### src/rtl/msg_pkg.sv
// Shared constants, FSM encoding and charset stepping for the message composer.
package msg_pkg;

   localparam logic [7:0] CH_A    = 8'd65;
   localparam logic [7:0] CH_Z    = 8'd90;
   localparam logic [7:0] CH_0    = 8'd48;
   localparam logic [7:0] CH_9    = 8'd57;
   localparam logic [7:0] CH_BANG = 8'd33;
   localparam logic [7:0] CH_CR   = 8'h0D;
   localparam logic [7:0] CH_LF   = 8'h0A;

   typedef enum logic [1:0] {
      ST_IDLE,
      ST_ISSUE,
      ST_WAIT_LO,
      ST_WAIT_HI
   } tx_state_e;

   // Ring order A..Z, 0..9, '!', back to A; anything off the ring lands on 'A'.
   function automatic logic [7:0] char_next(input logic [7:0] c);
      logic [7:0] r;
      if (c >= CH_A && c < CH_Z)      r = c + 8'd1;
      else if (c == CH_Z)             r = CH_0;
      else if (c >= CH_0 && c < CH_9) r = c + 8'd1;
      else if (c == CH_9)             r = CH_BANG;
      else                            r = CH_A;
      return r;
   endfunction

   // Exact inverse of char_next; anything off the ring lands on '!'.
   function automatic logic [7:0] char_prev(input logic [7:0] c);
      logic [7:0] r;
      if (c > CH_A && c <= CH_Z)      r = c - 8'd1;
      else if (c == CH_A)             r = CH_BANG;
      else if (c > CH_0 && c <= CH_9) r = c - 8'd1;
      else if (c == CH_0)             r = CH_Z;
      else if (c == CH_BANG)          r = CH_9;
      else                            r = CH_BANG;
      return r;
   endfunction

endpackage

### src/rtl/msg_tx_seq.sv
// Streams buf[0..last] (plus optional CR/LF) into uart_tx using its ready/send handshake.
module msg_tx_seq
   import msg_pkg::*;
#(
   parameter int AW          = 4,
   parameter bit APPEND_CRLF = 1'b1
)(
   input  logic          clk,
   input  logic          rst,
   input  logic          start,
   input  logic [AW-1:0] start_last,
   input  logic          tx_ready,
   output logic [AW-1:0] rd_addr,
   input  logic [7:0]    rd_data,
   output logic          tx_send,
   output logic [7:0]    tx_data,
   output logic          busy
);

   // One extra index bit so the CR/LF positions past a full buffer are reachable.
   localparam int            IW   = AW + 1;
   localparam logic [IW-1:0] TAIL = APPEND_CRLF ? IW'(2) : IW'(0);

   tx_state_e     state_q, state_d;
   logic [IW-1:0] idx_q, idx_d;
   logic [AW-1:0] last_q, last_d;
   logic [IW-1:0] last_ext, final_idx;
   logic          send_d;
   logic [7:0]    data_d, byte_sel;

   assign last_ext  = {1'b0, last_q};
   assign final_idx = last_ext + TAIL;
   assign rd_addr   = idx_q[AW-1:0];
   assign busy      = (state_q != ST_IDLE);

   // Pick the byte for the current index: buffer cell, then CR, then LF.
   always_comb begin
      byte_sel = rd_data;
      if (idx_q > last_ext) begin
         byte_sel = (idx_q == last_ext + IW'(1)) ? CH_CR : CH_LF;
      end
   end

   // Next-state and handshake decisions; the strobe is registered so it lasts one cycle.
   always_comb begin
      state_d = state_q;
      idx_d   = idx_q;
      last_d  = last_q;
      send_d  = 1'b0;
      data_d  = tx_data;
      case (state_q)
         ST_IDLE: begin
            if (start) begin
               last_d  = start_last;
               idx_d   = '0;
               state_d = ST_ISSUE;
            end
         end
         ST_ISSUE: begin
            if (tx_ready) begin
               send_d  = 1'b1;
               data_d  = byte_sel;
               state_d = ST_WAIT_LO;
            end
         end
         ST_WAIT_LO: begin
            if (!tx_ready) state_d = ST_WAIT_HI;
         end
         ST_WAIT_HI: begin
            if (tx_ready) begin
               if (idx_q == final_idx) begin
                  state_d = ST_IDLE;
               end else begin
                  idx_d   = idx_q + IW'(1);
                  state_d = ST_ISSUE;
               end
            end
         end
         default: state_d = ST_IDLE;
      endcase
   end

   // State, counters and the uart-facing outputs; reset aborts any transfer immediately.
   always_ff @(posedge clk) begin
      if (rst) begin
         state_q <= ST_IDLE;
         idx_q   <= '0;
         last_q  <= '0;
         tx_send <= 1'b0;
         tx_data <= 8'h00;
      end else begin
         state_q <= state_d;
         idx_q   <= idx_d;
         last_q  <= last_d;
         tx_send <= send_d;
         tx_data <= data_d;
      end
   end

endmodule

### src/rtl/msg_compose_tx.sv
// Button-driven message editor: buffer, cursor and edit gating around the transmit sequencer.
module msg_compose_tx
   import msg_pkg::*;
#(
   parameter int         DEPTH       = 16,
   parameter bit         APPEND_CRLF = 1'b1,
   parameter logic [7:0] CHAR_INIT   = 8'd65,
   localparam int        AW          = $clog2(DEPTH)
)(
   input  logic          clk,
   input  logic          rst,
   input  logic          inc,
   input  logic          dec,
   input  logic          fwd,
   input  logic          back,
   input  logic          send_req,
   input  logic          tx_ready,
   output logic          tx_send,
   output logic [7:0]    tx_data,
   output logic [7:0]    cur_char,
   output logic [AW-1:0] cursor,
   output logic          busy
);

   logic [7:0]    mem [DEPTH];
   logic [AW-1:0] rd_addr;
   logic          start;

   assign cur_char = mem[cursor];
   assign start    = send_req && !busy;

   // Edits and cursor moves only while idle, which also freezes the buffer during a send.
   always_ff @(posedge clk) begin
      if (rst) begin
         for (int i = 0; i < DEPTH; i++) mem[i] <= CHAR_INIT;
         cursor <= '0;
      end else if (!busy) begin
         if (inc && !dec)      mem[cursor] <= char_next(mem[cursor]);
         else if (dec && !inc) mem[cursor] <= char_prev(mem[cursor]);
         if (fwd && !back && cursor != AW'(DEPTH - 1)) cursor <= cursor + AW'(1);
         else if (back && !fwd && cursor != '0)        cursor <= cursor - AW'(1);
      end
   end

   msg_tx_seq #(
      .AW          (AW),
      .APPEND_CRLF (APPEND_CRLF)
   ) u_seq (
      .clk        (clk),
      .rst        (rst),
      .start      (start),
      .start_last (cursor),
      .tx_ready   (tx_ready),
      .rd_addr    (rd_addr),
      .rd_data    (mem[rd_addr]),
      .tx_send    (tx_send),
      .tx_data    (tx_data),
      .busy       (busy)
   );

endmodule

### config.mk
export PLATFORM = ihp-sg13g2
export DESIGN_NAME = msg_compose_tx
export DESIGN_NICKNAME = d
export VERILOG_FILES = /design/src/rtl/msg_pkg.sv /design/src/rtl/msg_tx_seq.sv /design/src/rtl/msg_compose_tx.sv
export SDC_FILE = /design/constraint.sdc
export NUM_CORES = 1
export LEC_CHECK = 0
export BUFFER_PORTS_ARGS = -buffer_cell sg13g2_buf_2
export CAP_MARGIN = 20
export CORE_MARGIN = 24
export CORE_UTILIZATION = 35
export CTS_CLUSTER_SIZE = 7
export DETAILED_ROUTE_END_ITERATION = 8
export HOLD_SLACK_MARGIN = 0.02
export SLEW_MARGIN = 40
export SYNTH_ARGS = -nofsm -noshare
export SYNTH_HDL_FRONTEND = slang
export SYNTH_SLANG_ARGS = --single-unit
### constraint.sdc
create_clock -name clk -period 2 [get_ports clk]
set_input_delay 0.1 -clock clk [delete_from_list [all_inputs] [get_ports clk]]
set_output_delay 0.1 -clock clk [all_outputs]
set_load 0.05 [all_outputs]
==> qor.yml, run 1 <==
status: "finished, violations left"
violations: "max-fanout violations, negative setup slack"
synthCells: 821
drtIter0Drc: 367
tightestPinTransition_ns: 0.452
critPathMaxStageDelay_ns: 0.24
dpl.cell_count: 1058
critPathCaptureType: "register"
die_h_um: 259
cts_max_level: 5
start_util: 0.355
gp_congestion: 0.469
chipWidth_um: 259
syn_area_um2: 15600
finalPower_uw: 8870
cellPowerDensity_nw_per_um2: 453
cp_cell_sequence: "buf_8 -> mux4_1 -> mux4_1 -> buf_2 -> buf_1 -> buf_1 -> inv_2 -> a21o_1 -> a221oi_1 -> buf_2 -> a221oi_1 -> a21o_2 -> buf_4 -> o21ai_1"
drive_above_1_share: 0.146
period_share: 1.05
clock_path_buffers: 3
rows: 55
min_path_type: "in -> reg"
leakage_uw: 1.64
grt.total_usage: 0.0676
ys_types: 36
cts_sinks: 143
cp_slowest_cell: "dfrbpq_2"
worst-endpoint-required_ns: 2.23
cts_root_buf: "buf_8"
nWellTaps: 0
io_buffers: 27
drc: 0
fanout_violations: 1
ys_ff_latch: 143
tritoncts: "built"
crit_arrival_ns: 2.33
synth.avg_cell_area_um2: 18.9
grt_pass1_wl_um: 51400
rsz0062_at_grt: "true"
grt_pass1_vias: 7216
diodes: 0
grt_max_degree: 17
areaGrowthSynthToFinish_pct: 25.8
yosys_warnings: 1
clkLatencyLatePin_ns: 0.38
ant_nets: 0
slew_headroom: 0.820
hold_viol: 0
tritoncts.num_buffers: 49
finalSetupViolations: 90
maxCapViolations: 0
wl_per_cell_um: 29.7
core_area_um2: 43800
ir_drop_v: 0.0133
vias_per_cell: 6.18
max_freq_ghz: 0.476
fin_ws_ns: -0.102
cp_top_family: "buffers and inverters"
antenna_found_initial: 0
dp_slack_ns: -0.155
instances_no_fill: 1143
path_class: "reg -> reg"
worstSetupStartpointType: "register"
clk_pin_slew_ns: 0.03
hpwl_um: 25700
io_pins: 30
yosys_most_used_dff: "dfrbpq_1"
crit_fanout: 8
min_period_ns: 2.10
nets: 1138
dr.pass1.iters: 5
yosysSeqAreaShare: 0.450
finClkSkew_ns: 0.0194
wirelength_um: 34000
dieArea_um2: 67000
cp.buffers_inverters: 7
vias: 7065
grt-ovfl-total: 0
slew_violations: 0
==> state kept, by name, indices dropped and copies added (netlist names), named ones only <==
signal,cells
mem,112
u_seq.tx_data,7
u_seq.last_q,4
cursor,4
u_seq.idx_q,5
u_seq.state_q,2
u_seq.tx_send,1
==> area by class of cell <==
type                       instances  area, µm²
clock buffer                      49       1500
multi-input combinational        575       7680
timing repair buffer             187       2080
clock inverter                    15       81.6
fill                            2568      24200
inverter                          29        169
sequential                       143       7010
tie                              145       1050
==> Yosys cell counts (15+ instances only) <==
library cell / instances / area share
o21ai_1: 72 / 0.042
nor2_1: 54 / 0.025
nand2b_1: 15 / 0.0087
nand3_1: 15 / 0.0087
a21o_1: 23 / 0.019
nand2_1: 61 / 0.028
a21oi_1: 53 / 0.031
nand3b_1: 34 / 0.028
mux2_1: 37 / 0.043
inv_1: 25 / 0.0087
dfrbpq_1: 143 / 0.45
nor3_1: 22 / 0.013
and2_1: 29 / 0.017
nor2b_1: 46 / 0.027
mux4_1: 62 / 0.15
buf_1: 48 / 0.022
==> worst paths after layout <==
path,from,to,slack (ns),cells past startpoint
worst max register to register,register,mem[10][2]$_SDFFCE_PN0P_,-0.10,14
worst min-delay path,send_req,u_seq.state_q[0]$_SDFFE_PP0P_,0.05,4
worst max-delay path,register,mem[10][2]$_SDFFCE_PN0P_,-0.10,14
worst min register to register,u_seq.tx_data[6]$_SDFFE_PP0P_,u_seq.tx_data[6]$_SDFFE_PP0P_,0.30,2
==> kinds of logic (layout without fill, tap and decap cells) <==
group,after synthesis,count (layout),share of synthesized area
simple gates,298,298,0.172
compound gates,165,165,0.105
flops,143,143,0.450
buf+inv,101,280,0.0638
mux,99,99,0.195
xor+xnor,13,13,0.0121
other cells,2,145,0.000933
==> placed cells by master (no fill, tap or decap), types with 4 or more instances in the layout <==
cell,n
nand2_1,59
nand3b_1,34
buf_8,58
nand2b_1,15
or2_1,4
inv_1,38
nand2_2,4
tiehi,143
xnor2_1,9
mux2_1,37
inv_2,6
dfrbpq_1,142
a21o_1,22
a21oi_1,37
a21oi_2,18
xor2_1,4
nand3_1,15
and2_1,25
and2_2,4
buf_1,107
a221oi_1,6
o21ai_1,72
a22oi_1,9
nor2b_1,45
nor3_1,22
nor2_1,52
mux4_1,62
buf_16,21
or4_1,4
buf_2,45
==> worst min-delay path, cell delays in order <==
cell and delay, ns:
buf_2 0.07, nor2b_1 0.07, nor3_1 0.09, nor3_1 0.05
==> power by group <==
| part | total [µW] | internal (µW) | switching (µW) |
|---|---|---|---|
| Sequential | 3930 | 3880 | 50.0 |
| Combinational | 1480 | 757 | 725 |
| Clock | 3460 | 2390 | 1070 |
| Total | 8870 | 7030 | 1840 |
==> stage by stage <==
stage	area, µm²	utilization	hold slack (ns)	TNS (ns)
2_1_floorplan	16600	-	0.275	-2.29
3_3_place_gp	17300	0.396	0.281	-1.39
3_5_place_dp	17300	0.396	0.286	-3.57
4_1_cts	19200	0.439	0.0273	-0.00166
5_1_grt	19600	0.447	0.0508	-15.47
6_report	19600	0.447	0.0465	-4.17
==> layer usage <==
layer | part of all wire | global-route usage | wire (µm) | vias up
Metal4 | 0.042 | 0.00340 | 1440 | 5
Metal2 | 0.53 | 0.168 | 17800 | 3245
Metal3 | 0.43 | 0.106 | 14600 | 217
Metal5 | 0.0016 | 0 | 54 | -
Metal1 | - | - | - | 3598
==> repair_timing <==
| item | in CTS | in global routing |
|---|---|---|
| setup endpoints to repair | 75 | 112 |
| resized for setup | 25 | 46 |
| gates cloned | 0 | 0 |
| setup buffers | 16 | 7 |
| hold buffers | 2 | 0 |
| pin swaps | 8 | 12 |
| endpoints found under the hold margin | 5 | 0 |
(Power assumes the default switching activity.)
==> run 2: changes to the inputs <==
- BUFFER_PORTS_ARGS: -buffer_cell sg13g2_buf_2 -> not set
- CORE_ASPECT_RATIO: not set -> 1.25
- DONT_BUFFER_PORTS: not set -> 1
==> qor.yml, run 2 (synthesis gave the netlist of run 1 again) <==
status: "finished, violations left"
violations: "max-fanout violations, negative setup slack"
grt-ovfl-total: 0  # unchanged
maxCapViolations: 0  # unchanged
cts_sinks: 143  # unchanged
nWellTaps: 0  # unchanged
chipWidth_um: 237  # -8.6%
wirelength_um: 34300  # +1.0%
nets: 1123  # -1.3%
dieArea_um2: 67100  # +0.19%
critPathCaptureType: "register"
antenna_found_initial: 0  # unchanged
drc: 0  # unchanged
finalSetupViolations: 105  # +17%
final_common_cell: "tiehi"
tritoncts.num_buffers: 49  # unchanged
hold_viol: 0  # unchanged
core_area_um2: 43400  # -0.97%
fin_tns_setup_ns: -4.65  # -0.481 ns
finalPower_uw: 8800  # -0.80%
vias: 7180  # +1.6%
instances_no_fill: 1128  # -1.3%
rows: 61  # +11%
metal3_length_um: 13500  # -7.7%
grt_max_degree: 99  # +82
largest_reg_flops: 112  # unchanged
grt_pass1_wl_um: 51000  # -0.62%
crit_arrival_ns: 2.35  # +0.02 ns
cts_root_buf: "buf_8"
fin_ws_ns: -0.110  # -0.00748 ns
io_buffers: 0  # -100%
hpwl_um: 24200  # -5.8%
drtIter0Drc: 424  # +16%
whs_ns: 0.109  # +0.0623 ns
holdPathStages: 4  # unchanged
rr_worst_depth: 13  # -1
largestRegisters: "mem (112), u_seq.tx_data (7), u_seq.idx_q (5)"
leakage_uw: 1.62  # -1.1%
diodes: 0  # unchanged
slew_violations: 0  # unchanged
clkLatencyLatePin_ns: 0.38  # about the same
dr_wl_metal4_um: 2390  # +65%
min_path_type: "in -> reg"
min-delay-start: "send_req"
ant_nets: 0  # unchanged
slew_headroom: 0.855  # +0.0352
tritoncts: "built"
die_h_um: 284  # +9.6%
io_pins: 30  # unchanged
cellPowerDensity_nw_per_um2: 451  # -0.43%
fanout_violations: 1  # unchanged
worstSetupStartpointType: "register"
vias_per_cell: 6.37  # +3.0%
worst-endpoint-required_ns: 2.24  # about the same
grt.total_usage: 0.0667  # -0.000948
period_share: 1.05  # +0.00374
final_cell_mix: "143 x tiehi, 140 x dfrbpq_1, 95 x buf_1, 72 x o21ai_1, 62 x mux4_1"
routed.top_layer: "Metal5"
regMostFlops: "mem"
worst-r2r-setup-slack_ns: -0.11  # about the same
wl_per_cell_um: 30.4  # +2.4%
rr_endpoint: "mem[11][3]$_SDFFCE_PN0P_"
rsz0062_at_grt: "true"
start_util: 0.359  # +0.00346
grt_pass1_vias: 7087  # -1.8%
drive_above_1_share: 0.119  # -0.0273
cts_max_level: 5  # unchanged
areaGrowthSynthToFinish_pct: 25.3
final_core_util: 0.449  # +0.00268
gp_congestion: 0.501  # +6.8%
dr.pass1.iters: 4  # -1
path_class: "reg -> reg"
wl_metal2_um: 18400  # +3.2%
clk_pin_slew_ns: 0.03  # about the same
finClkSkew_ns: 0.00947  # -0.00994 ns
clock_path_buffers: 3  # unchanged
ir_drop_v: 0.0202  # +52%
crit_fanout: 8  # unchanged
dpl.cell_count: 1003  # -5.2%
max_freq_ghz: 0.474  # -0.35%
min_period_ns: 2.11  # +0.00748 ns
tightestPinTransition_ns: 0.363  # -0.0883 ns
[run 2: layout make-up]
| class | count | area (µm²) |
|---|---|---|
| Tie cell | 145 | 1050 |
| Inverter | 29 | 165 |
| Multi-Input combinational cell | 575 | 7640 |
| Timing Repair Buffer | 172 | 2040 |
| Fill cell | 2508 | 23900 |
| Clock buffer | 49 | 1500 |
| Clock inverter | 15 | 81.6 |
| Sequential cell | 143 | 7010 |
[run 2: through the flow]
stage / instance area [µm²] / setup slack [ns]
2_1_floorplan: 16600 / -0.131
3_3_place_gp: 16900 / -0.0880
3_5_place_dp: 16900 / -0.128
4_1_cts: 19300 / -0.108
5_1_grt: 19500 / -0.268
6_report: 19500 / -0.110
[run 2: report_power, final]
| group | total [µW] | switching, µW | internal (µW) |
|---|---|---|---|
| Clock | 3460 | 1060 | 2390 |
| Combinational | 1400 | 681 | 717 |
| Sequential | 3950 | 70.6 | 3880 |
[run 2: critical path: stages, from the launching register on]
cell and delay [ns]:
dfrbpq_2 0.26, buf_8 0.12, mux4_1 0.22, mux4_1 0.26, and3_1 0.14, buf_2 0.09, o21ai_1 0.13, a221oi_1 0.09
buf_1 0.10, buf_1 0.07, a221oi_1 0.17, buf_2 0.15, buf_8 0.10, o21ai_1 0.06
[run 2: routing by layer]
metal / up-vias / global-route usage
Metal1: 3561 / -
Metal2: 3346 / 0.176
Metal3: 271 / 0.0944
Metal4: 2 / 0.00475
Metal5: - / 0
[run 2: how the worst max path moves through the flow]
stage          startpoint                  endpoint  cells past startpoint
4_1_cts          register  mem[11][3]$_SDFFCE_PN0P_                     14
3_5_place_dp     register   mem[0][3]$_SDFFCE_PN0P_                     13
6_report         register  mem[11][3]$_SDFFCE_PN0P_                     13
3_3_place_gp     register   mem[1][3]$_SDFFCE_PN0P_                     14
5_1_grt          register  mem[11][3]$_SDFFCE_PN0P_                     13
2_1_floorplan    register  mem[12][2]$_SDFFCE_PN0P_                     14
[run 2: repair_timing]
item / CTS / global route
hold buffers: 25 / 0
resized for setup: 35 / 20
setup buffers: 19 / 1
hold endpoints to repair: 143 / 0
setup endpoints to repair: 105 / 115
pin swaps: 18 / 8
==> run 3: changes to the inputs <==
==> constraint.sdc (replaced) <==
create_clock -name clk -period 2 [get_ports clk]
set_input_delay 0 -clock clk [delete_from_list [all_inputs] [get_ports clk]]
set_output_delay 0 -clock clk [all_outputs]
set_load 0.05 [all_outputs]
==> qor.yml, run 3 (synthesis gave the netlist of run 1 again) <==
grt_pass1_vias: 7074  # -0.18%
dr_wl_metal4_um: 2190  # -8.5%
leakage_uw: 1.63  # +0.24%
io_pins: 30  # unchanged
io_buffers: 0  # unchanged
clock_path_buffers: 3  # unchanged
cellPowerDensity_nw_per_um2: 452  # +0.14%
largestRegisters: "mem (112), u_seq.tx_data (7), u_seq.idx_q (5)"
areaGrowthSynthToFinish_pct: 25.1
start_util: 0.359  # unchanged
clkLatencyLatePin_ns: 0.37  # about the same
crit_arrival_ns: 2.33  # -0.02 ns
slew_violations: 0  # unchanged
dieArea_um2: 67100  # unchanged
final_cell_mix: "143 x tiehi, 139 x dfrbpq_1, 95 x buf_1, 72 x o21ai_1, 62 x mux4_1"
grt_max_degree: 104  # +5.1%
rr_worst_depth: 15  # +2
regMostFlops: "mem"
tritoncts.num_buffers: 49  # unchanged
max_freq_ghz: 0.476  # +0.34%
ir_drop_v: 0.0201  # -0.45%
antenna_found_initial: 0  # unchanged
period_share: 1.05  # -0.00361
critPathMaxStageDelay_ns: 0.24  # -0.02 ns
chipWidth_um: 237  # unchanged
metal3_usage: 0.0943  # about the same
final_common_cell: "tiehi"
cts_max_level: 5  # unchanged
crit_fanout: 8  # unchanged
rows: 61  # unchanged
diodes: 0  # unchanged
tightestPinTransition_ns: 0.358  # -0.00553 ns
worst-endpoint-required_ns: 2.22  # -0.02 ns
largest_reg_flops: 112  # unchanged
metal2_usage: 0.176  # about the same
core_area_um2: 43400  # unchanged
wirelength_um: 34300  # about the same
nets: 1121  # -0.18%
finClkSkew_ns: 0.00934  # -0.000134 ns
grt_pass1_wl_um: 51000  # about the same
drc: 0  # unchanged
finalSetupViolations: 109  # +3.8%
drive_above_1_share: 0.120  # +0.00110
whs_ns: 0.0609  # -0.0479 ns
min-delay-start: "rst"
vias: 7127  # -0.74%
ant_nets: 0  # unchanged
violations: "max-fanout violations, negative setup slack"
cp_cell_sequence: "buf_8 -> buf_2 -> mux4_1 -> nor2_1 -> or4_1 -> inv_2 -> a21oi_1 -> a21o_1 -> a221oi_1 -> buf_1 -> buf_1 -> a221oi_1 -> buf_2 -> buf_8 -> o21ai_1"
rr_endpoint: "mem[11][3]$_SDFFCE_PN0P_"
grtUsagemetal4: 0.00468  # -0.0000642
dr.pass1.iters: 5  # +1
fin_ws_ns: -0.103  # +0.00722 ns
grt.total_usage: 0.0667  # about the same
die_h_um: 284  # unchanged
status: "finished, violations left"
cp.buffers_inverters: 7  # +1
cp_top_family: "buffers and inverters"
path_class: "reg -> reg"
critPathCaptureType: "register"
rsz0062_at_grt: "true"
vias_per_cell: 6.33  # -0.56%
grt.busiest_layer: "Metal2"
min_period_ns: 2.10  # -0.00722 ns
dp_slack_ns: -0.128  # unchanged
slew_headroom: 0.857  # +0.00221
grt-ovfl-total: 0  # unchanged
crit_end: "mem[11][3]$_SDFFCE_PN0P_"
worst-r2r-setup-slack_ns: -0.10  # about the same
cts_sinks: 143  # unchanged
worst-path-stages: 15  # +2
clk_pin_slew_ns: 0.03  # about the same
nWellTaps: 0  # unchanged
metal3_length_um: 13400  # -0.80%
hpwl_um: 24200  # unchanged
cp_slowest_cell: "dfrbpq_2"
gp_congestion: 0.501  # unchanged
cts_root_buf: "buf_8"
maxCapViolations: 0  # unchanged
worstSetupStartpointType: "register"
wl_metal2_um: 18700  # +1.7%
hold_viol: 0  # unchanged
holdPathStages: 2  # -2
drtIter0Drc: 347  # -18%
min_path_type: "in -> reg"
wl_per_cell_um: 30.5  # +0.16%
fanout_violations: 1  # unchanged
tritoncts: "built"
==> run 3: changes by cell type in the layout (fill, tap and decap cells not counted) <==
cell,change
dfrbpq_2,+1
dlygate4sd3_1,-2
dfrbpq_1,-1
==> run 3: routing by layer <==
layer	vias to the layer above	part of all wire
Metal5	-	0
Metal4	0	0.064
Metal3	263	0.39
Metal2	3302	0.55
Metal1	3562	-
==> run 3: layout make-up <==
type	instances	area (µm²)
clock inverter	15	81.6
inverter	29	165
timing repair buffer	170	2010
sequential	143	7010
multi-input combinational	575	7640
fill	2498	23900
clock buffer	49	1500
tie	145	1050
==> run 3: worst min-delay path by stage <==
stage	slack, ns	end
2_1_floorplan	0.19	u_seq.state_q[0]$_SDFFE_PP0P_
3_3_place_gp	0.18	u_seq.last_q[3]$_SDFFE_PP0P_
3_5_place_dp	0.17	cursor[0]$_SDFFE_PP0P_
4_1_cts	0.04	register
5_1_grt	0.08	u_seq.tx_data[5]$_SDFFE_PP0P_
6_report	0.06	u_seq.last_q[0]$_SDFFE_PP0P_
==> run 3: power by group <==
group,switching [µW],total (µW),internal (µW)
registers,70.3,3950,3880
clock network,1060,3450,2390
logic,682,1400,719
total,1810,8800,6990
==> run 3: timing repair <==
| action | CTS | global route |
|---|---|---|
| pin swaps | 18 | 8 |
| setup buffers | 19 | 1 |
| endpoints found under the hold margin | 143 | 0 |
| hold buffers | 23 | 0 |
| endpoints found under the setup margin | 105 | 117 |
| gates resized for setup | 35 | 21 |
==> run 3: metrics by stage <==
| stage | std cells | util | area, µm² | setup TNS (ns) | power, µW |
|---|---|---|---|---|---|
| 2_1_floorplan | 964 | - | 16600 | -2.29 | 4930 |
| 3_3_place_gp | 1003 | 0.389 | 16900 | -3.73 | 5110 |
| 3_5_place_dp | 1003 | 0.389 | 16900 | -4.79 | 5110 |
| 4_1_cts | 1108 | 0.443 | 19200 | -4.18 | 8780 |
| 5_1_grt | 1126 | 0.449 | 19500 | -19.19 | 9060 |
| 6_report | 1126 | 0.449 | 19500 | -4.52 | 8800 |
